**config.mk**
```make
export PLATFORM = asap7
export DESIGN_NAME = traffic_phase_scheduler
export DESIGN_NICKNAME = d
export VERILOG_FILES = /design/src/rtl/traffic_phase_scheduler.sv
export SDC_FILE = /design/constraint.sdc
export NUM_CORES = 1
export LEC_CHECK = 0
export ABC_AREA = 1
export ABC_CLOCK_PERIOD_IN_PS = 520
export BUFFER_PORTS_ARGS = -buffer_cell BUFx2_ASAP7_75t_R
export CAP_MARGIN = 15
export CORE_AREA = 2 2 14 14.2
export CORNER = BC
export CTS_CLUSTER_SIZE = 20
export DETAILED_ROUTE_END_ITERATION = 6
export DIE_AREA = 0 0 16 16.2
export MAX_ROUTING_LAYER = M5
export SYNTH_ARGS = -nofsm -noshare
export SYNTH_HDL_FRONTEND = slang
export SYNTH_SLANG_ARGS = --single-unit
```
**constraint.sdc**
```tcl
# times in ps, capacitances in fF
create_clock -name clk -period 520 [get_ports clk]
set_clock_uncertainty 5 [all_clocks]
set_input_delay 130 -clock clk [delete_from_list [all_inputs] [get_ports clk]]
set_output_delay 130 -clock clk [all_outputs]
set_load 2 [all_outputs]
```
**src/rtl/traffic_phase_scheduler.sv**
```systemverilog
// traffic_phase_scheduler
// Four-head intersection controller: main through (M1, M2), main turn (MT)
// and side street (S). It runs a fixed six-phase cycle, optionally serves a
// pedestrian walk phase, and can be preempted by an emergency request. That
// request forces an all-red clearance, then a green for the requested
// direction, then another all-red clearance.
//
// Ports
//   clk       : system clock, all state changes on the rising edge
//   rst       : asynchronous active-high reset
//   tick      : one-cycle timebase enable; every duration is counted in ticks
//   ped_req   : pedestrian button pulse (latched as a sticky pending flag)
//   emg_req   : emergency preemption request (level)
//   emg_dir   : preempt direction 0=M1+M2, 1=MT, 2=S, 3=same as 0
//   cfg_we    : duration register write strobe
//   cfg_addr  : duration register index 0..6 (7 is ignored)
//   cfg_data  : duration value in ticks (0 behaves as 1)
//   light_*   : lamp outputs, 100=red 010=yellow 001=green
//   phase     : current state code
//   ped_walk  : high only in the pedestrian phase
//   emg_ack   : high only while the emergency green is shown
module traffic_phase_scheduler (
    input  logic       clk,
    input  logic       rst,
    input  logic       tick,
    input  logic       ped_req,
    input  logic       emg_req,
    input  logic [1:0] emg_dir,
    input  logic       cfg_we,
    input  logic [2:0] cfg_addr,
    input  logic [3:0] cfg_data,
    output logic [2:0] light_M1,
    output logic [2:0] light_M2,
    output logic [2:0] light_MT,
    output logic [2:0] light_S,
    output logic [3:0] phase,
    output logic       ped_walk,
    output logic       emg_ack
);

    typedef enum logic [3:0] {
        ST_S0      = 4'd0,
        ST_S1      = 4'd1,
        ST_S2      = 4'd2,
        ST_S3      = 4'd3,
        ST_S4      = 4'd4,
        ST_S5      = 4'd5,
        ST_PED     = 4'd6,
        ST_CLR_IN  = 4'd7,
        ST_EMG     = 4'd8,
        ST_CLR_OUT = 4'd9
    } state_t;

    localparam logic [2:0] LT_RED = 3'b100;
    localparam logic [2:0] LT_YEL = 3'b010;
    localparam logic [2:0] LT_GRN = 3'b001;

    // Both clearance phases have a fixed length
    localparam logic [3:0] CLR_TICKS = 4'd2;

    // A programmed zero would make a phase vanish; run it for one tick instead
    function automatic logic [3:0] eff_dur(input logic [3:0] d);
        eff_dur = (d == 4'd0) ? 4'd1 : d;
    endfunction

    // Direction code 3 is folded onto the main-through pair when latched
    function automatic logic [1:0] fold_dir(input logic [1:0] d);
        fold_dir = (d == 2'd3) ? 2'd0 : d;
    endfunction

    state_t          state_q, state_d;
    logic [3:0]      cnt_q, cnt_d;
    logic            ped_pend_q, ped_pend_d;
    logic [1:0]      emg_dir_q, emg_dir_d;
    logic [6:0][3:0] dur_q, dur_d;

    logic [3:0]      cur_dur_s;
    state_t          timed_next_s;
    logic            preempt_s;

    // State, counter, flags and duration registers
    always_ff @(posedge clk or posedge rst) begin
        if (rst) begin
            state_q    <= ST_S0;
            cnt_q      <= 4'd1;
            ped_pend_q <= 1'b0;
            emg_dir_q  <= 2'd0;
            dur_q[0]   <= 4'd7;
            dur_q[1]   <= 4'd2;
            dur_q[2]   <= 4'd5;
            dur_q[3]   <= 4'd2;
            dur_q[4]   <= 4'd3;
            dur_q[5]   <= 4'd2;
            dur_q[6]   <= 4'd4;
        end else begin
            state_q    <= state_d;
            cnt_q      <= cnt_d;
            ped_pend_q <= ped_pend_d;
            emg_dir_q  <= emg_dir_d;
            dur_q      <= dur_d;
        end
    end

    // Duration register write port; address 7 has no register behind it
    always_comb begin
        dur_d = dur_q;
        if (cfg_we && (cfg_addr != 3'd7)) begin
            dur_d[cfg_addr] = cfg_data;
        end else begin
            dur_d = dur_q;
        end
    end

    // Length of the current timed state, read live so writes apply at once
    always_comb begin
        cur_dur_s = CLR_TICKS;
        case (state_q)
            ST_S0:   cur_dur_s = eff_dur(dur_q[0]);
            ST_S1:   cur_dur_s = eff_dur(dur_q[1]);
            ST_S2:   cur_dur_s = eff_dur(dur_q[2]);
            ST_S3:   cur_dur_s = eff_dur(dur_q[3]);
            ST_S4:   cur_dur_s = eff_dur(dur_q[4]);
            ST_S5:   cur_dur_s = eff_dur(dur_q[5]);
            ST_PED:  cur_dur_s = eff_dur(dur_q[6]);
            default: cur_dur_s = CLR_TICKS;
        endcase
    end

    // Successor of each timed state when its duration runs out
    always_comb begin
        timed_next_s = ST_S0;
        case (state_q)
            ST_S0:     timed_next_s = ST_S1;
            ST_S1:     timed_next_s = ST_S2;
            ST_S2:     timed_next_s = ST_S3;
            ST_S3:     timed_next_s = ST_S4;
            ST_S4:     timed_next_s = ST_S5;
            ST_S5:     timed_next_s = ped_pend_q ? ST_PED : ST_S0;
            ST_PED:    timed_next_s = ST_S0;
            ST_CLR_IN: timed_next_s = ST_EMG;
            default:   timed_next_s = ST_S0;
        endcase
    end

    // CLR_OUT is excluded: a renewed request there goes straight back to EMG
    assign preempt_s = emg_req && (state_q != ST_CLR_IN) && (state_q != ST_EMG)
                       && (state_q != ST_CLR_OUT);

    // Next-state, counter and flag update; preemption outranks everything
    always_comb begin
        state_d    = state_q;
        cnt_d      = cnt_q;
        ped_pend_d = ped_pend_q | ped_req;
        emg_dir_d  = emg_dir_q;
        if (preempt_s) begin
            // Aborting PED leaves ped_pend as it is (already cleared on entry)
            state_d = ST_CLR_IN;
            cnt_d   = 4'd1;
        end else if (state_q == ST_EMG) begin
            if (!emg_req) begin
                state_d = ST_CLR_OUT;
                cnt_d   = 4'd1;
            end else begin
                state_d = ST_EMG;
                cnt_d   = cnt_q;
            end
        end else if ((state_q == ST_CLR_OUT) && emg_req) begin
            state_d   = ST_EMG;
            cnt_d     = 4'd1;
            emg_dir_d = fold_dir(emg_dir);
        end else if (tick) begin
            if (cnt_q < cur_dur_s) begin
                cnt_d = cnt_q + 4'd1;
            end else begin
                state_d = timed_next_s;
                cnt_d   = 4'd1;
                if (state_q == ST_CLR_IN) begin
                    emg_dir_d = fold_dir(emg_dir);
                end else begin
                    emg_dir_d = emg_dir_q;
                end
                // Entering PED consumes the request unless a new one arrives now
                if (timed_next_s == ST_PED) begin
                    ped_pend_d = ped_req;
                end else begin
                    ped_pend_d = ped_pend_q | ped_req;
                end
            end
        end else begin
            state_d = state_q;
            cnt_d   = cnt_q;
        end
    end

    // Lamp decode straight from the state register
    always_comb begin
        light_M1 = LT_RED;
        light_M2 = LT_RED;
        light_MT = LT_RED;
        light_S  = LT_RED;
        case (state_q)
            ST_S0: begin
                light_M1 = LT_GRN;
                light_M2 = LT_GRN;
            end
            ST_S1: begin
                light_M1 = LT_GRN;
                light_M2 = LT_YEL;
            end
            ST_S2: begin
                light_M1 = LT_GRN;
                light_MT = LT_GRN;
            end
            ST_S3: begin
                light_M1 = LT_YEL;
                light_MT = LT_YEL;
            end
            ST_S4: begin
                light_S = LT_GRN;
            end
            ST_S5: begin
                light_S = LT_YEL;
            end
            ST_EMG: begin
                case (emg_dir_q)
                    2'd1:    light_MT = LT_GRN;
                    2'd2:    light_S  = LT_GRN;
                    default: begin
                        light_M1 = LT_GRN;
                        light_M2 = LT_GRN;
                    end
                endcase
            end
            default: begin
                light_M1 = LT_RED;
                light_M2 = LT_RED;
                light_MT = LT_RED;
                light_S  = LT_RED;
            end
        endcase
    end

    assign phase    = state_q;
    assign ped_walk = (state_q == ST_PED);
    assign emg_ack  = (state_q == ST_EMG);

endmodule

```
**asap7_excerpts/config.mk**
```make
# From asap7/config.mk (excerpt)
# The design's config.mk overrides what is set with ?=.
export DONT_USE_CELLS          = *x1p*_ASAP7* *xp*_ASAP7*
export DONT_USE_CELLS          += SDF* ICG*
export PLACE_DENSITY ?= 0.60
export MIN_ROUTING_LAYER       ?= M2
export MIN_CLK_ROUTING_LAYER   ?= M4
export MAX_ROUTING_LAYER       ?= M7
```
**asap7_excerpts/tech.lef**
```lef
# From asap7/lef/asap7_tech_1x_201209.lef (excerpt)
LAYER M1
  TYPE ROUTING ;
  DIRECTION VERTICAL ;
  PITCH 0.036 ;
  WIDTH 0.018 ;
END M1
LAYER M2
  TYPE ROUTING ;
  DIRECTION HORIZONTAL ;
  WIDTH 0.018 ;
  PITCH 0.045 0.036 ;
END M2
LAYER M3
  TYPE ROUTING ;
  DIRECTION VERTICAL ;
  PITCH 0.036 ;
  WIDTH 0.018 ;
END M3
LAYER M4
  TYPE ROUTING ;
  DIRECTION HORIZONTAL ;
  PITCH 0.048 ;
  WIDTH 0.024 ;
END M4
LAYER M5
  TYPE ROUTING ;
  DIRECTION VERTICAL ;
  PITCH 0.048 ;
  WIDTH 0.024 ;
END M5
LAYER M6
  TYPE ROUTING ;
  DIRECTION HORIZONTAL ;
  PITCH 0.064 ;
  WIDTH 0.032 ;
END M6
LAYER M7
  TYPE ROUTING ;
  DIRECTION VERTICAL ;
  PITCH 0.064 ;
  WIDTH 0.032 ;
  TYPE ROUTING ;
  DIRECTION VERTICAL ;
END M7
# From asap7/lef/asap7sc7p5t_28_R_1x_220121a.lef (excerpt)
SITE asap7sc7p5t
  CLASS CORE ;
  SIZE 0.054 BY 0.270 ;
END asap7sc7p5t
```
**asap7_excerpts/setRC.tcl**
```tcl
# From asap7/setRC.tcl (excerpt)
# Resistance in kohm and capacitance in fF, per um of wire. Final timing uses extracted values instead.
set_layer_rc -layer M2 -resistance 4.62311E-02 -capacitance 1.84542E-01
set_layer_rc -layer M3 -resistance 3.63251E-02 -capacitance 1.53955E-01
set_layer_rc -layer M4 -resistance 2.03083E-02 -capacitance 1.89434E-01
set_layer_rc -layer M5 -resistance 1.93005E-02 -capacitance 1.71593E-01
set_layer_rc -layer M6 -resistance 1.18619E-02 -capacitance 1.76146E-01
set_layer_rc -layer M7 -resistance 1.25311E-02 -capacitance 1.47030E-01
set_wire_rc -signal -resistance 3.23151E-02 -capacitance 1.73323E-01
set_wire_rc -clock -resistance 5.13971E-02 -capacitance 1.44549E-01
```
**asap7_excerpts/cells.lib**
```liberty
/* Parts of the Liberty data used for synthesis and timing (excerpt, values as in the source).
   Cells: for some kinds of gate, the type with the most total area after synthesis of the first
   run. It also covers part of the worst setup path after layout of the first run. Delay tables are
   given for some arcs of that path. The other tables are samples, cut to their first index points.
   All files have the units and conditions of the first. Everything else is left out. */
/* asap7/lib/NLDM/asap7sc7p5t_INVBUF_RVT_FF_nldm_220122.lib.gz */
library (asap7sc7p5t_INVBUF_RVT_FF_nldm_211120) {
  delay_model : table_lookup;
  capacitive_load_unit (1,ff);
  leakage_power_unit : "1pW";
  time_unit : "1ps";
  voltage_unit : "1V";
  input_threshold_pct_fall : 50;
  input_threshold_pct_rise : 50;
  nom_temperature : 0;
  nom_voltage : 0.77;
  output_threshold_pct_fall : 50;
  output_threshold_pct_rise : 50;
  slew_lower_threshold_pct_fall : 10;
  slew_lower_threshold_pct_rise : 10;
  slew_upper_threshold_pct_fall : 90;
  slew_upper_threshold_pct_rise : 90;
  operating_conditions (PVT_0P77V_0C) {
    process : 1;
    temperature : 0;
    voltage : 0.77;
  }
  lu_table_template (delay_template_7x7_x1) {
    variable_1 : input_net_transition;
    variable_2 : total_output_net_capacitance;
  }
  cell (INVx1_ASAP7_75t_R) {
    area : 0.04374;
    pin (Y) {
      direction : output;
      function : "!A";
      timing () {
        related_pin : "A";
        timing_sense : negative_unate;
        timing_type : combinational;
        cell_rise (delay_template_7x7_x1) {
          index_1 ("5, 10, 20, 40, 80, 160, 320");
          index_2 ("0.72, 1.44, 2.88, 5.76, 11.52, 23.04, 46.08");
          values ( \
            "5.14806, 7.10554, 10.9386, 18.4988, 33.611, 63.8098, 124.057", \
            "6.61307, 8.77241, 12.5882, 20.1878, 35.2695, 65.3812, 125.717", \
            "8.68634, 11.5546, 16.0743, 23.6779, 38.7117, 68.7532, 129.057", \
            "11.5826, 15.3862, 21.4407, 30.6086, 45.8807, 76.0423, 136.01", \
            "15.5679, 20.7902, 28.861, 41.2033, 59.6935, 89.9615, 149.886", \
            "21.3729, 28.3053, 39.0587, 55.8996, 80.5968, 117.616, 178.899", \
            "30.1036, 39.2435, 53.6985, 75.924, 109.691, 159.007, 233.942" \
          );
        }
      }
    }
    pin (A) {
      direction : input;
      capacitance : 0.683716;
    }
  }
}
/* asap7/lib/NLDM/asap7sc7p5t_SIMPLE_RVT_FF_nldm_211120.lib.gz */
library (asap7sc7p5t_SIMPLE_RVT_FF_nldm_250407) {
  lu_table_template (delay_template_7x7) {
    variable_1 : input_net_transition;
    variable_2 : total_output_net_capacitance;
  }
  power_lut_template (power_template_7x7) {
    variable_1 : input_transition_time;
    variable_2 : total_output_net_capacitance;
  }
  cell (NAND2x1_ASAP7_75t_R) {
    area : 0.08748;
    cell_leakage_power : 73.0228;
    leakage_power () {
      value : 73.0228;
    }
    pin (Y) {
      direction : output;
      function : "(!A) + (!B)";
    }
    pin (A) {
      direction : input;
      capacitance : 1.07898;
    }
    pin (B) {
      direction : input;
      capacitance : 1.08055;
    }
  }
  cell (NOR2x1_ASAP7_75t_R) {
    area : 0.08748;
    cell_leakage_power : 45.8729;
    leakage_power () {
      value : 45.8729;
    }
    pin (Y) {
      direction : output;
      function : "(!A * !B)";
      internal_power () {
        related_pin : "B";
        rise_power (power_template_7x7) {
          index_1 ("5, 10, 20");
          index_2 ("0.72, 1.44");
          values ( \
            "0.582777, 0.596245", \
            "0.567803, 0.578972", \
            "0.565157, 0.570824" \
          );
        }
      }
    }
    pin (A) {
      direction : input;
      capacitance : 1.08944;
    }
    pin (B) {
      direction : input;
      capacitance : 1.10419;
    }
  }
  cell (NOR2x2_ASAP7_75t_R) {
    area : 0.1458;
    pin (Y) {
      direction : output;
      function : "(!A * !B)";
      timing () {
        related_pin : "A";
        timing_sense : negative_unate;
        timing_type : combinational;
        cell_fall (delay_template_7x7) {
          index_1 ("5, 10, 20, 40, 80, 160, 320");
          index_2 ("1.44, 2.88, 5.76, 11.52, 23.04, 46.08, 92.16");
          values ( \
            "6.93264, 8.73211, 12.1946, 18.9811, 32.4361, 59.2911, 112.931", \
            "8.44666, 10.2645, 13.7471, 20.5541, 34.041, 60.8854, 114.546", \
            "10.7156, 13.02, 16.8879, 23.7455, 37.2477, 64.1424, 117.774", \
            "13.7775, 16.8085, 21.8272, 29.9906, 43.7167, 70.5953, 124.258", \
            "17.9366, 21.8517, 28.4557, 39.1611, 55.9979, 83.5882, 137.283", \
            "23.6692, 28.6913, 37.2894, 51.4539, 73.5418, 107.884, 163.325", \
            "31.7071, 38.2692, 49.5177, 67.7089, 96.9505, 142.348, 211.687" \
          );
        }
      }
    }
    pin (A) {
      direction : input;
      capacitance : 2.10831;
    }
    pin (B) {
      direction : input;
      capacitance : 2.22658;
    }
  }
}
/* asap7/lib/NLDM/asap7sc7p5t_SEQ_RVT_FF_nldm_220123.lib */
library (asap7sc7p5t_SEQ_RVT_FF_nldm_220123) {
  power_lut_template (passive_power_template_7x1) {
    variable_1 : input_transition_time;
  }
  cell (DFFASRHQNx1_ASAP7_75t_R) {
    area : 0.37908;
    leakage_power () {
      value : 190.671;
    }
    pin (QN) {
      direction : output;
      function : "IQN";
    }
    pin (CLK) {
      direction : input;
      capacitance : 0.503152;
      internal_power () {
        when : "(!D * !RESETN * !SETN * !QN)";
        rise_power (passive_power_template_7x1) {
          index_1 ("5, 10, 20");
          values ( \
            "0.3345, 0.32966, 0.324972" \
          );
        }
      }
    }
    pin (D) {
      direction : input;
      capacitance : 0.623429;
    }
    pin (RESETN) {
      direction : input;
      capacitance : 0.802909;
    }
    pin (SETN) {
      direction : input;
      capacitance : 1.16446;
    }
    ff (IQN,IQNN) {
      clear : "!SETN";
      clocked_on : "CLK";
      next_state : "!D";
      preset : "!RESETN";
    }
  }
}
```
## After elaboration in Yosys (flattened, before gate mapping)

Cells that the tools add are included.

- Memories kept: 0
- Output and inout port bits: 18
- Input port bits: 15
- Register bits: 39
- Memory bits (writable): 0
- Logic and storage cells: 103
- Bits in latches: 0
- Memory bits (read-only): 0

- Bitwise logic cells: 3
- Multiplexer cells: 43
- Equality and inequality tests: 20
- $mul: 0
- Add/subtract/negate cells: 1
- Div/mod/pow operators: 0
- Shift operators: 0
- Reduce and logical (&&, ||, !) cells: 22
- Magnitude comparators: 3

Operators with widths:

| cell | count |
|---|---|
| $mux W4 | 19 |
| $pmux W4 S7 | 2 |
| $pmux W3 S3 | 4 |
| $logic_not A4 Y1 | 8 |
| $bwmux W28 | 1 |
| $eq A4 B3 Y1 const B | 5 |
| $demux W4 S3 | 1 |
| $mux W3 | 4 |
| $ne A4 B4 Y1 const B | 3 |
| $mux W2 | 5 |
| $eq A4 B2 Y1 const B | 2 |
| $eq A4 B4 Y1 const B | 2 |
| $mux W1 | 7 |
| $logic_and A1 B1 Y1 | 6 |
| $reduce_and A5 Y1 | 1 |
| $add A4 B1 Y4 const B | 1 |
| $eq A2 B2 Y1 const B | 2 |
| $eq A4 B1 Y1 const B | 1 |
| $lt A3 B4 Y1 const B | 1 |
| $lt A4 B4 Y1 | 1 |
| $ne A4 B3 Y1 const B | 1 |
| $reduce_and A2 Y1 | 2 |
| $reduce_bool A2 Y1 | 2 |
| $reduce_bool A4 Y1 | 1 |
| other kinds (9) | 10 |

## Longest topological paths before layout

Gate-level depths: netlist of the first run.

- Word-level depth: 9
- Gate-level depth with buffers: 14
- Mapped depth without buffers: 13

## Worst setup path before layout of the first run

Ideal clock, no wire load.

- Path kind: register to output
- From: register state_q[1] (netlist: phase[1])
- To: output port light_M1[0]
- Path buffers: 1
- Arrival: 177.2 ps
- Setup slack: 207.8 ps
- Data required time: 385.0 ps
- Cell stages (with the launch flop): 8
- Cells stage by stage: DFFASRHQNx1 -> BUFx12f -> NAND2x2 -> NOR2x2 -> INVx1 -> NOR3x1 -> NOR2x1 -> NOR2x1

- Elaborated cells on any way between the ends: 7
- Those cells by class: eq/ne: 4; mux: 1; reduce/logical: 2

RTL lines:

| what | line | source |
|---|---|---|
| from (decl) | 71 | `state_t state_q, state_d;` |
| from (signal assigned) | 96 | `state_q <= state_d;` |
| $eq A4 B4 Y1 | n/a |  |
| named net emg_ack | 38 | `output logic emg_ack` |
| $pmux W3 S3 | 201 | `case (state_q)` |
| to (decl) | 32 | `output logic [2:0] light_M1,` |

The timed path passes the listed nets, and every way through them passes these cells.

## Worst setup path after layout of the first run

- From: register state_q[1] (netlist: phase[1])
- To: output port light_M1[0]

- Cells in the longest elaborated chain, start to end: 3
- Elaborated cells on any way between the ends: 7
- Those cells by class: eq/ne: 4; mux: 1; reduce/logical: 2

RTL lines:

| what | line |
|---|---|
| $eq A4 B2 Y1 (tied with other cells) | 201 |
| $reduce_or A3 Y1 (no line) | n/a |
| $pmux W3 S3 (*) | 201 |

Every way passes the cells marked *; elsewhere a longest branch is shown, timed or not.

## The excerpt's cells in the synthesized netlist of the first run

Cells by type:

| cell | count | total area (µm²) |
|---|---|---|
| DFFASRHQNx1 | 39 | 14.784 |
| NOR2x1 | 66 | 5.774 |
| NAND2x1 | 42 | 3.674 |
| INVx1 | 39 | 1.706 |
| NOR2x2 | 7 | 1.021 |
| other types (24) | 165 | 19.596 |
| all cells | 358 | 46.554 |

## Worst setup path after layout of the first run, arc by arc

Extracted parasitics: loads include the wires, and delays are computed at the effective capacitance, not at the whole load.

- Path kind: register to output
- Launch clock arrival: 43.0 ps

Arc by arc:

| cell | pins | transitions | wire delay to the input (ps) | input slew (ps) | output load (fF) | arc delay (ps) |
|---|---|---|---|---|---|---|
| DFFASRHQNx1 | CLK->QN | rise->fall | 0.0 | 19.7 | 18.16 | 90.9 |
| NAND2x2 | B->Y | fall->rise | 2.7 | 104.8 | 12.01 | 48.0 |
| NOR2x2 | A->Y | rise->fall | 0.7 | 60.5 | 7.72 | 28.0 |
| INVx1 | A->Y | fall->rise | 1.1 | 35.6 | 2.87 | 20.1 |
| NOR3x1 | A->Y | rise->fall | 0.2 | 25.5 | 3.03 | 18.1 |
| NOR2x1 | B->Y | fall->rise | 0.3 | 26.0 | 1.86 | 14.2 |
| NOR2x1 | B->Y | rise->fall | 0.2 | 18.7 | 0.62 | 8.2 |
| BUFx2 | A->Y | fall->fall | 0.0 | 15.5 | 2.18 | 17.8 |

- Arrival: 293.8 ps
- Data required time: 385.0 ps
- Setup slack: 91.2 ps

==> results of run 1 <==
[logic make-up after synthesis]
kind of cell,count (synthesis),synth area share [%]
other,1,0.0940
flip-flops,39,31.8
AO/OA/AOI/OAI,77,17.5
XOR/XNOR,4,1.38
AND/OR/NAND/NOR,179,40.9
buffers and inverters,58,8.42
[metal layers]
layer | up-vias | routed length (µm) | GRT usage, %
M1 | 1241 | - | -
M2 | 1725 | 412 | 10.4
M3 | 123 | 449 | 8.77
M4 | 20 | 69 | 1.71
M5 | 0 | 10 | 0.701
M6 | 0 | 0 | -
M7 | - | 0 | -
[worst paths after layout]
check                          endpoint  slack [ps]  depth (start not counted)
setup / recovery            light_M1[0]          91                          7
hold reg to reg              ped_pend_q          38                          1
max in group asynchronous      dur_q[1]         320                          3
min in group asynchronous  emg_dir_q[1]          97                          2
setup reg to reg               cnt_q[3]         190                         10
hold / removal               ped_pend_q          38                          1
[flip-flops by register name (all words and copies together), names as in the netlist]
| name | count |
|---|---|
| cnt_q | 4 |
| dur_q | 28 |
| emg_dir_q | 2 |
| ped_pend_q | 1 |
| phase | 4 |
[final cells by class]
| class | count | area, µm² |
|---|---|---|
| Fill cell | 721 | 88.9 |
| Multi-Input combinational cell | 260 | 27.8 |
| Sequential cell | 39 | 14.8 |
| Tap cell | 88 | 2.57 |
| Timing Repair Buffer | 33 | 2.42 |
| Inverter | 45 | 2.32 |
| Tie cell | 39 | 1.71 |
| Clock buffer | 7 | 0.919 |
| Clock inverter | 1 | 0.321 |
[power breakdown]
part	internal (mW)	switching, mW
registers	0.138	0.0596
logic	0.183	0.311
clock network	0.0465	0.0412
[cell usage after synthesis, drive strengths merged]
cell type	n	area, µm²
AND2	5	0.496
AOI22	5	0.729
OR3	1	0.0875
INV	45	2.32
DFFASRHQN	39	14.8
TIEHI	1	0.0437
OAI22	1	0.146
NAND2	51	4.99
NAND3	15	2.41
BUF	13	1.60
AND3	14	1.22
NOR3	17	2.73
NOR2	73	6.79
AOI21	10	1.17
AO21	35	3.06
XOR2	4	0.642
OR4	3	0.306
OAI21	26	3.03
[stage by stage]
stage                     std cells  setup slack (ps)  hold slack [ps]  util (%)  cell area [µm²]
after floorplan                 396               208             34.6         -             48.2
after global placement          504               148             36.8      36.4             51.6
after detailed placement        504               143             37.8      36.4             51.6
after CTS                       512              93.6             38.0      37.3             52.8
after global routing            512              82.6             39.8      37.3             52.8
final                           512              91.2             38.0      37.3             52.8
==> results_dict.tcl, run 1 <==
set metrics [dict create \
    status "completed" \
    setup_viol 0 \
    synthCells 358 \
    synth_area_per_cell_um2 0.130 \
    area_delta_synth_final_pct 13.5 \
    r2r_start "phase[1]" \
    drt-wirelength-per-cell_um 1.84 \
    max_freq_ghz 2.33 \
    cts_tree "built" \
    port_buffers 32 \
    crit_top_cell "NOR2x1" \
    path_max_fanout 10 \
    min_period_ps 429 \
    drv_cap 0 \
    critPathKind "reg2out" \
    h-tree-depth 2 \
    crit_path_top_delay_cell "DFFASRHQNx1" \
    final_common_cell "NOR2x1" \
    clkLatencyLatePin_ps 44 \
    diodes 0 \
    setup_tns_ps 0 \
    power.density_nw_per_um2 14700 \
    via_per_inst 6.07 \
    layout.nets 438 \
    grt_max_degree 29 \
    max_stage_delay_ps 91 \
    post-route-period-util_pct 82.5 \
    final_cell_mix "NOR2x1 (66), NAND2x1 (42), INVx1 (39), DFFASRHQNx1 (39), TIEHIx1 (39)" \
    die_height_um 16.2 \
    grt_first_pass_wirelength_mm 1.50 \
    synth-seq-area-share_pct 31.8 \
    rows 44 \
    firstDrtPassIters 3 \
    yosysUniqueCellTypes 29 \
    startpoint "phase[1]" \
    ir_worst_vdd_mv 2.84 \
    netlist_area_um2 46.6 \
    timing.final.hold_violations 0 \
    cts_sinks 39 \
    core_area_um2 142 \
    cp_cell_sequence "NAND2x2, NOR2x2, INVx1, NOR3x1, NOR2x1, NOR2x1, BUFx2" \
    drt_iter0_drc 85 \
    finalPower_uw 779 \
    initial_core_util_pct 32.8 \
    routed_wl_um 941 \
    drc 0 \
    yosysWarningCount 1 \
    overflow 0 \
    die_w_um 16 \
    gp_congestion 0.638 \
    p_leak_nw 26.4 \
    relSlewSlack_pct 62.3 \
    clkSlewWorstSetupHoldPaths_ps 20 \
    post-cts-setup-buffers 0 \
    cp.required_ps 385 \
    grt_setup_unrepaired "no" \
    dpl.hpwl_um 783 \
    crit_path_start_kind "register" \
    tightestPinTransition_ps 121 \
    grt_usage_pct 5.81 \
    die-area_um2 259 \
    ys_seq_elements 39 \
    cts_hold_buffers 0 \
    dr_total_vias 3109 \
    clock_tree.buffer_depth 2 \
    clock-root-buffer "BUFx4" \
    worst_setup_path_end_kind "output pin" \
    cp_num_buf_inv 2 \
    ios 33 \
    hp-class "reg2reg" \
    ant_nets 0 \
    min_from "ped_pend_q" \
    crit_family "simple AND/OR/NAND/NOR gates" \
    grt_pass1_vias 2874 \
    ctsResizeCount 0 \
    arrival_ps 294 \
    slew_violations 0 \
    drive_gt1_share_pct 17.0 \
    cts_buffers 5 \
]
Power figures use the tool's default switching activity.
==> inputs of run 2 (changes only) <==
--- a/config.mk
+++ b/config.mk
@@ -6,7 +6,7 @@
 export NUM_CORES = 1
 export LEC_CHECK = 0
 export ABC_AREA = 1
-export ABC_CLOCK_PERIOD_IN_PS = 520
+export ABC_CLOCK_PERIOD_IN_PS = 355
 export BUFFER_PORTS_ARGS = -buffer_cell BUFx2_ASAP7_75t_R
 export CAP_MARGIN = 15
 export CORE_AREA = 2 2 14 14.2
==> constraint.sdc (replaced) <==
# times in ps, capacitances in fF
create_clock -name clk -period 355 [get_ports clk]
set_clock_uncertainty 5 [all_clocks]
set_input_delay 88.75 -clock clk [delete_from_list [all_inputs] [get_ports clk]]
set_output_delay 88.75 -clock clk [all_outputs]
set_load 2 [all_outputs]
==> run 2 against run 1 <==
Final area shrank 0.25%. Routed wire length grew 0.21%. Sequential share of layout area grew 0.070 points. Worst setup slack got worse by 81 ps. Sequential power up 32%. Clock power rose by 10%. Cell count increased by 0.78%. Critical endpoint unchanged. Largest power group unchanged.
==> results_dict.tcl, run 2 (same netlist as run 1, synthesis figures left out) <==
set metrics [dict create \
    whs_path_depth 1 \
    drv_cap 0 \
    p_clk_share_pct 8.6 \
    crit_family "simple AND/OR/NAND/NOR gates" \
    ctsResizeCount 0 \
    clock_tree.buffer_depth 2 \
    die_w_um 16 \
    drc 0 \
    cp_num_buf_inv 3 \
    finalPower_mw 1.12 \
    grt_usage_pct 5.80 \
    crit_path_top_delay_cell "DFFASRHQNx1" \
    slew_violations 0 \
    p_seq_share_pct 23.4 \
    pwr-share-comb_pct 68.0 \
    firstDrtPassIters 3 \
    dr_wl_m3_um 438 \
    min_period_ps 345 \
    h-tree-depth 2 \
    port_buffers 32 \
    path_max_fanout 10 \
    largest_reg_flops 28 \
    worst_slack_ps 10.2 \
    ant_nets 0 \
    critPathKind "reg2out" \
    cts_buffers 5 \
    final_cell_mix "NOR2x1 (66), NAND2x1 (42), INVx1 (39), DFFASRHQNx1 (39), TIEHIx1 (39)" \
    p_leak_nw 26.4 \
    crit_top_cell "NOR2x1" \
    ios 33 \
    cts_tree "built" \
    arrival_ps 251 \
    clkLatencyLatePin_ps 43 \
    cp_cell_sequence "BUFx3, NAND2x2, NOR2x2, INVx1, NOR3x1, NOR2x1, NOR2x1, BUFx2" \
    post-route-period-util_pct 97.1 \
    clkSlewWorstSetupHoldPaths_ps 18 \
    via_per_inst 6.09 \
    multi_input_area_um2 27.8 \
    tightestPinTransition_ps 123 \
    r2r_cells 14 \
    die-area_um2 259 \
    top_register "dur_q" \
    cp.required_ps 261 \
    core_area_um2 142 \
    crit_path_start_kind "register" \
    hp-class "reg2reg" \
    highest_layer "M5" \
    min_from "ped_pend_q" \
    status "completed" \
    clock-root-buffer "BUFx4" \
    gp_congestion 0.616 \
    drive_gt1_share_pct 17.8 \
    m4_length_um 70 \
    grt_pass1_vias 2843 \
    setup_tns_ps 0 \
    dr_total_vias 3140 \
    r2r_slack_ps 51 \
    power.density_nw_per_um2 21200 \
    placedCellCount 506 \
    fillers 716 \
    drt-wirelength-per-cell_um 1.83 \
    fin_cells 516 \
    routed_wl_um 943 \
    diodes 0 \
    timing.final.hold_violations 0 \
    drt_iter0_drc 83 \
    switching_share_pct 54.1 \
    ir_worst_vdd_mv 3.71 \
    rows 44 \
    place_ws_ps 38.6 \
    final_common_cell "NOR2x1" \
    die_height_um 16.2 \
    layout.nets 443 \
    grt_max_degree 40 \
    layout.area.seq_um2 14.8 \
    overflow 0 \
    relSlewSlack_pct 61.7 \
    area_delta_synth_final_pct 13.2 \
    holdPathEnd "ped_pend_q" \
    initial_core_util_pct 32.8 \
    max_freq_ghz 2.90 \
    grt_first_pass_wirelength_mm 1.49 \
    r2r_start "phase[2]" \
    wirelength_m2_um 426 \
    grt_setup_unrepaired "no" \
    cts_sinks 39 \
    reg2reg_to "phase[0]" \
    whs_ps 38.3 \
    dpl.hpwl_um 775 \
    internal_power_uw 513 \
    switching_power_uw 604 \
    setup_viol 0 \
    worst_setup_path_end_kind "output pin" \
    max_stage_delay_ps 41 \
]
-- run 2: changes by cell type in the layout (fill, tap and decap cells not counted) --
| cell | delta |
|---|---|
| BUFx12 | -1 |
| INVx3 | +1 |
| BUFx3 | +5 |
| INVx4 | +1 |
| BUFx8 | -1 |
| CKINVDCx5p33 | -1 |
-- run 2: area by class of cell --
| type | count | share of cell area (%) |
|---|---|---|
| Multi-Input combinational cell | 260 | 52.8 |
| Timing Repair Buffer | 38 | 5.42 |
| Tap cell | 88 | 4.87 |
| Inverter | 45 | 4.40 |
| Tie cell | 39 | 3.24 |
| Sequential cell | 39 | 28.0 |
| Clock inverter | 2 | 0.304 |
| Clock buffer | 5 | 0.968 |
-- run 2: worst max path at each step --
| stage | endpoint | from | slack, ps | cells past startpoint |
|---|---|---|---|---|
| final | light_M1[0] | phase[1] | 10 | 8 |
| after global routing | light_M1[0] | phase[1] | 1 | 8 |
| after CTS | light_M1[0] | phase[2] | 2 | 7 |
| after detailed placement | cnt_q[3] | phase[2] | 39 | 12 |
| after global placement | cnt_q[1] | phase[2] | 42 | 12 |
| after floorplan | light_M1[0] | phase[1] | 84 | 7 |
-- run 2: per-layer routing --
metal  vias up  track usage, %
M1        1250               -
M2        1731            11.0
M3         147            8.34
M4          12            1.58
M5           0           0.701
M6           0               -
M7           -               -
-- run 2: through the flow --
stage	instance area (µm²)	util [%]
2_1_floorplan	48.2	-
3_3_place_gp	51.8	36.5
3_5_place_dp	51.8	36.5
4_1_cts	52.5	37.1
5_1_grt	52.7	37.2
6_report	52.7	37.2
-- run 2: power by group through the flow --
stage | clock network (mW) | registers, mW | logic [mW]
2_1_floorplan | 0 | 0.255 | 0.686
3_3_place_gp | 0 | 0.279 | 0.738
3_5_place_dp | 0 | 0.279 | 0.743
4_1_cts | 0.0982 | 0.269 | 0.754
5_1_grt | 0.103 | 0.265 | 0.796
6_report | 0.0966 | 0.261 | 0.760
-- run 2: what timing repair did --
action                                 CTS  global route
setup endpoints to repair                1             3
endpoints found under the hold margin    0             0
setup buffers                            1             2
hold buffers                             0             0
==> inputs of run 3 (changes only) <==
==> constraint.sdc (replaced) <==
# times in ps, capacitances in fF
create_clock -name clk -period 355 [get_ports clk]
set_clock_uncertainty 5 [all_clocks]
set_input_delay 71 -clock clk [delete_from_list [all_inputs] [get_ports clk]]
set_output_delay 71 -clock clk [all_outputs]
set_load 2 [all_outputs]
==> run 3 against run 2 <==
Fmax is 0.34% lower. Worst setup slack lost 1.2 ps. Hold slack worse by 3.9 ps. Critical endpoint unchanged.
==> results_dict.tcl, run 3 (same netlist as run 1, synthesis figures left out) <==
set metrics [dict create \
    grt_use_m2_pct 11.3 \
    cp_num_buf_inv 2 \
    gp_congestion 0.603 \
    port_buffers 32 \
    p_clk_share_pct 10.1 \
    hp-class "in2reg" \
    diodes 0 \
    grt_max_degree 40 \
    reg2reg_to "cnt_q[2]" \
    final_cell_mix "NOR2x1 (66), NAND2x1 (42), INVx1 (39), DFFASRHQNx1 (39), TIEHIx1 (39)" \
    pwr-share-comb_pct 65.4 \
    drive_gt1_share_pct 17.4 \
    grt_setup_unrepaired "no" \
    finalPower_mw 1.13 \
    drc 0 \
    largest_reg_flops 28 \
    grt_usage_pct 6.02 \
    min_from "ped_req" \
    slew_violations 0 \
    path_depth 7 \
    clock_tree.buffer_depth 2 \
    cts_hold_buffers 0 \
    setup_tns_ps 0 \
    dr_total_vias 3096 \
    cp.required_ps 279 \
    die_height_um 16.2 \
    relSlewSlack_pct 71.1 \
    busiest_layer "M2" \
    use_m3_pct 8.66 \
    grt_use_m4_pct 1.85 \
    timing.final.hold_violations 0 \
    cts_buffers 5 \
    h-tree-depth 2 \
    crit_family "simple AND/OR/NAND/NOR gates" \
    firstDrtPassIters 2 \
    area_delta_synth_final_pct 13.2 \
    path_max_fanout 9 \
    whs_ps 34.3 \
    whs_path_depth 3 \
    crit_path_start_kind "register" \
    crit_path_top_delay_cell "DFFASRHQNx1" \
    worst_slack_ps 8.98 \
    max_stage_delay_ps 75 \
    status "completed" \
    crit_top_cell "NOR2x1" \
    ios 33 \
    arrival_ps 270 \
    p_leak_nw 26.4 \
    cts_sinks 39 \
    overflow 0 \
    layout.nets 440 \
    drt_iter0_drc 57 \
    max_freq_ghz 2.89 \
    final_common_cell "NOR2x1" \
    clkSlewWorstSetupHoldPaths_ps 20 \
    post-route-period-util_pct 97.5 \
    grt_first_pass_wirelength_mm 1.55 \
    worst_setup_path_end_kind "output pin" \
    via_per_inst 6.02 \
    ir_worst_vdd_mv 4.85 \
    clkLatencyLatePin_ps 43 \
    initial_core_util_pct 32.8 \
    switching_power_uw 606 \
    r2r_slack_ps 36 \
    power.density_nw_per_um2 21400 \
    min_period_ps 346 \
    core_area_um2 142 \
    dpl.hpwl_um 781 \
    p_seq_share_pct 24.5 \
    die-area_um2 259 \
    ant_nets 0 \
    tightestPinTransition_ps 92.3 \
    rows 44 \
    internal_power_uw 522 \
    r2r_cells 12 \
    routed_wl_um 959 \
    setup_viol 0 \
    die_w_um 16 \
    place_ws_ps 42.0 \
    cts_tree "built" \
    top_register "dur_q" \
    cp_cell_sequence "NAND2x2, NOR2x2, INVx1, NOR3x1, NOR2x1, NOR2x1, BUFx2" \
    switching_share_pct 53.7 \
    critPathKind "reg2out" \
    grt_pass1_vias 2868 \
    drv_cap 0 \
    ctsResizeCount 0 \
    post-cts-setup-buffers 0 \
    holdPathEnd "ped_pend_q" \
    r2r_start "phase[2]" \
    clock-root-buffer "BUFx4" \
    drt-wirelength-per-cell_um 1.87 \
]
run 3: cell types whose count changed in the layout (fill, tap and decap cells not counted), sizes merged:
cell / before / now
BUF: 43 / 41
run 3: area by class of cell:
cell class / instances / area (µm²)
Tie cell: 39 / 1.71
Clock inverter: 2 / 0.190
Clock buffer: 6 / 0.685
Tap cell: 88 / 2.57
Inverter: 45 / 2.32
Fill cell: 724 / 89.1
Timing Repair Buffer: 35 / 2.65
Sequential cell: 39 / 14.8
Multi-Input combinational cell: 260 / 27.8
run 3: worst min-delay path, delay by kind of cell:
family / cells / cell delay, ps
AOI/OAI and AO/OA: 1 / 7
buffers and inverters: 2 / 18
run 3: power by group through the flow:
stage	Clock, mW	Sequential, mW	Combinational [mW]
6_report	0.114	0.276	0.737
5_1_grt	0.120	0.280	0.775
4_1_cts	0.115	0.277	0.743
3_5_place_dp	0	0.281	0.742
3_3_place_gp	0	0.280	0.736
2_1_floorplan	0	0.255	0.686
run 3: layer usage:
layer,share of wire (%),wire (µm)
M2,44,420
M3,46,443
M4,9.1,87
M5,0.94,9
M6,0,0
M7,0,0
run 3: worst max-delay path by stage:
stage	endpoint	start	slack, ps
floorplan	cnt_q[1]	phase[1]	90
global placement	cnt_q[1]	phase[2]	48
detailed placement	cnt_q[2]	phase[2]	42
CTS	light_M1[0]	phase[0]	10
global route	light_M1[0]	phase[0]	3
finish	light_M1[0]	phase[0]	9
run 3: per-stage QoR:
stage          utilization (%)  instance area, µm²  cells
2_1_floorplan                -                48.2    396
3_3_place_gp              36.6                51.8    506
3_5_place_dp              36.6                51.8    506
4_1_cts                   37.2                52.7    514
5_1_grt                   37.2                52.7    514
6_report                  37.2                52.7    514
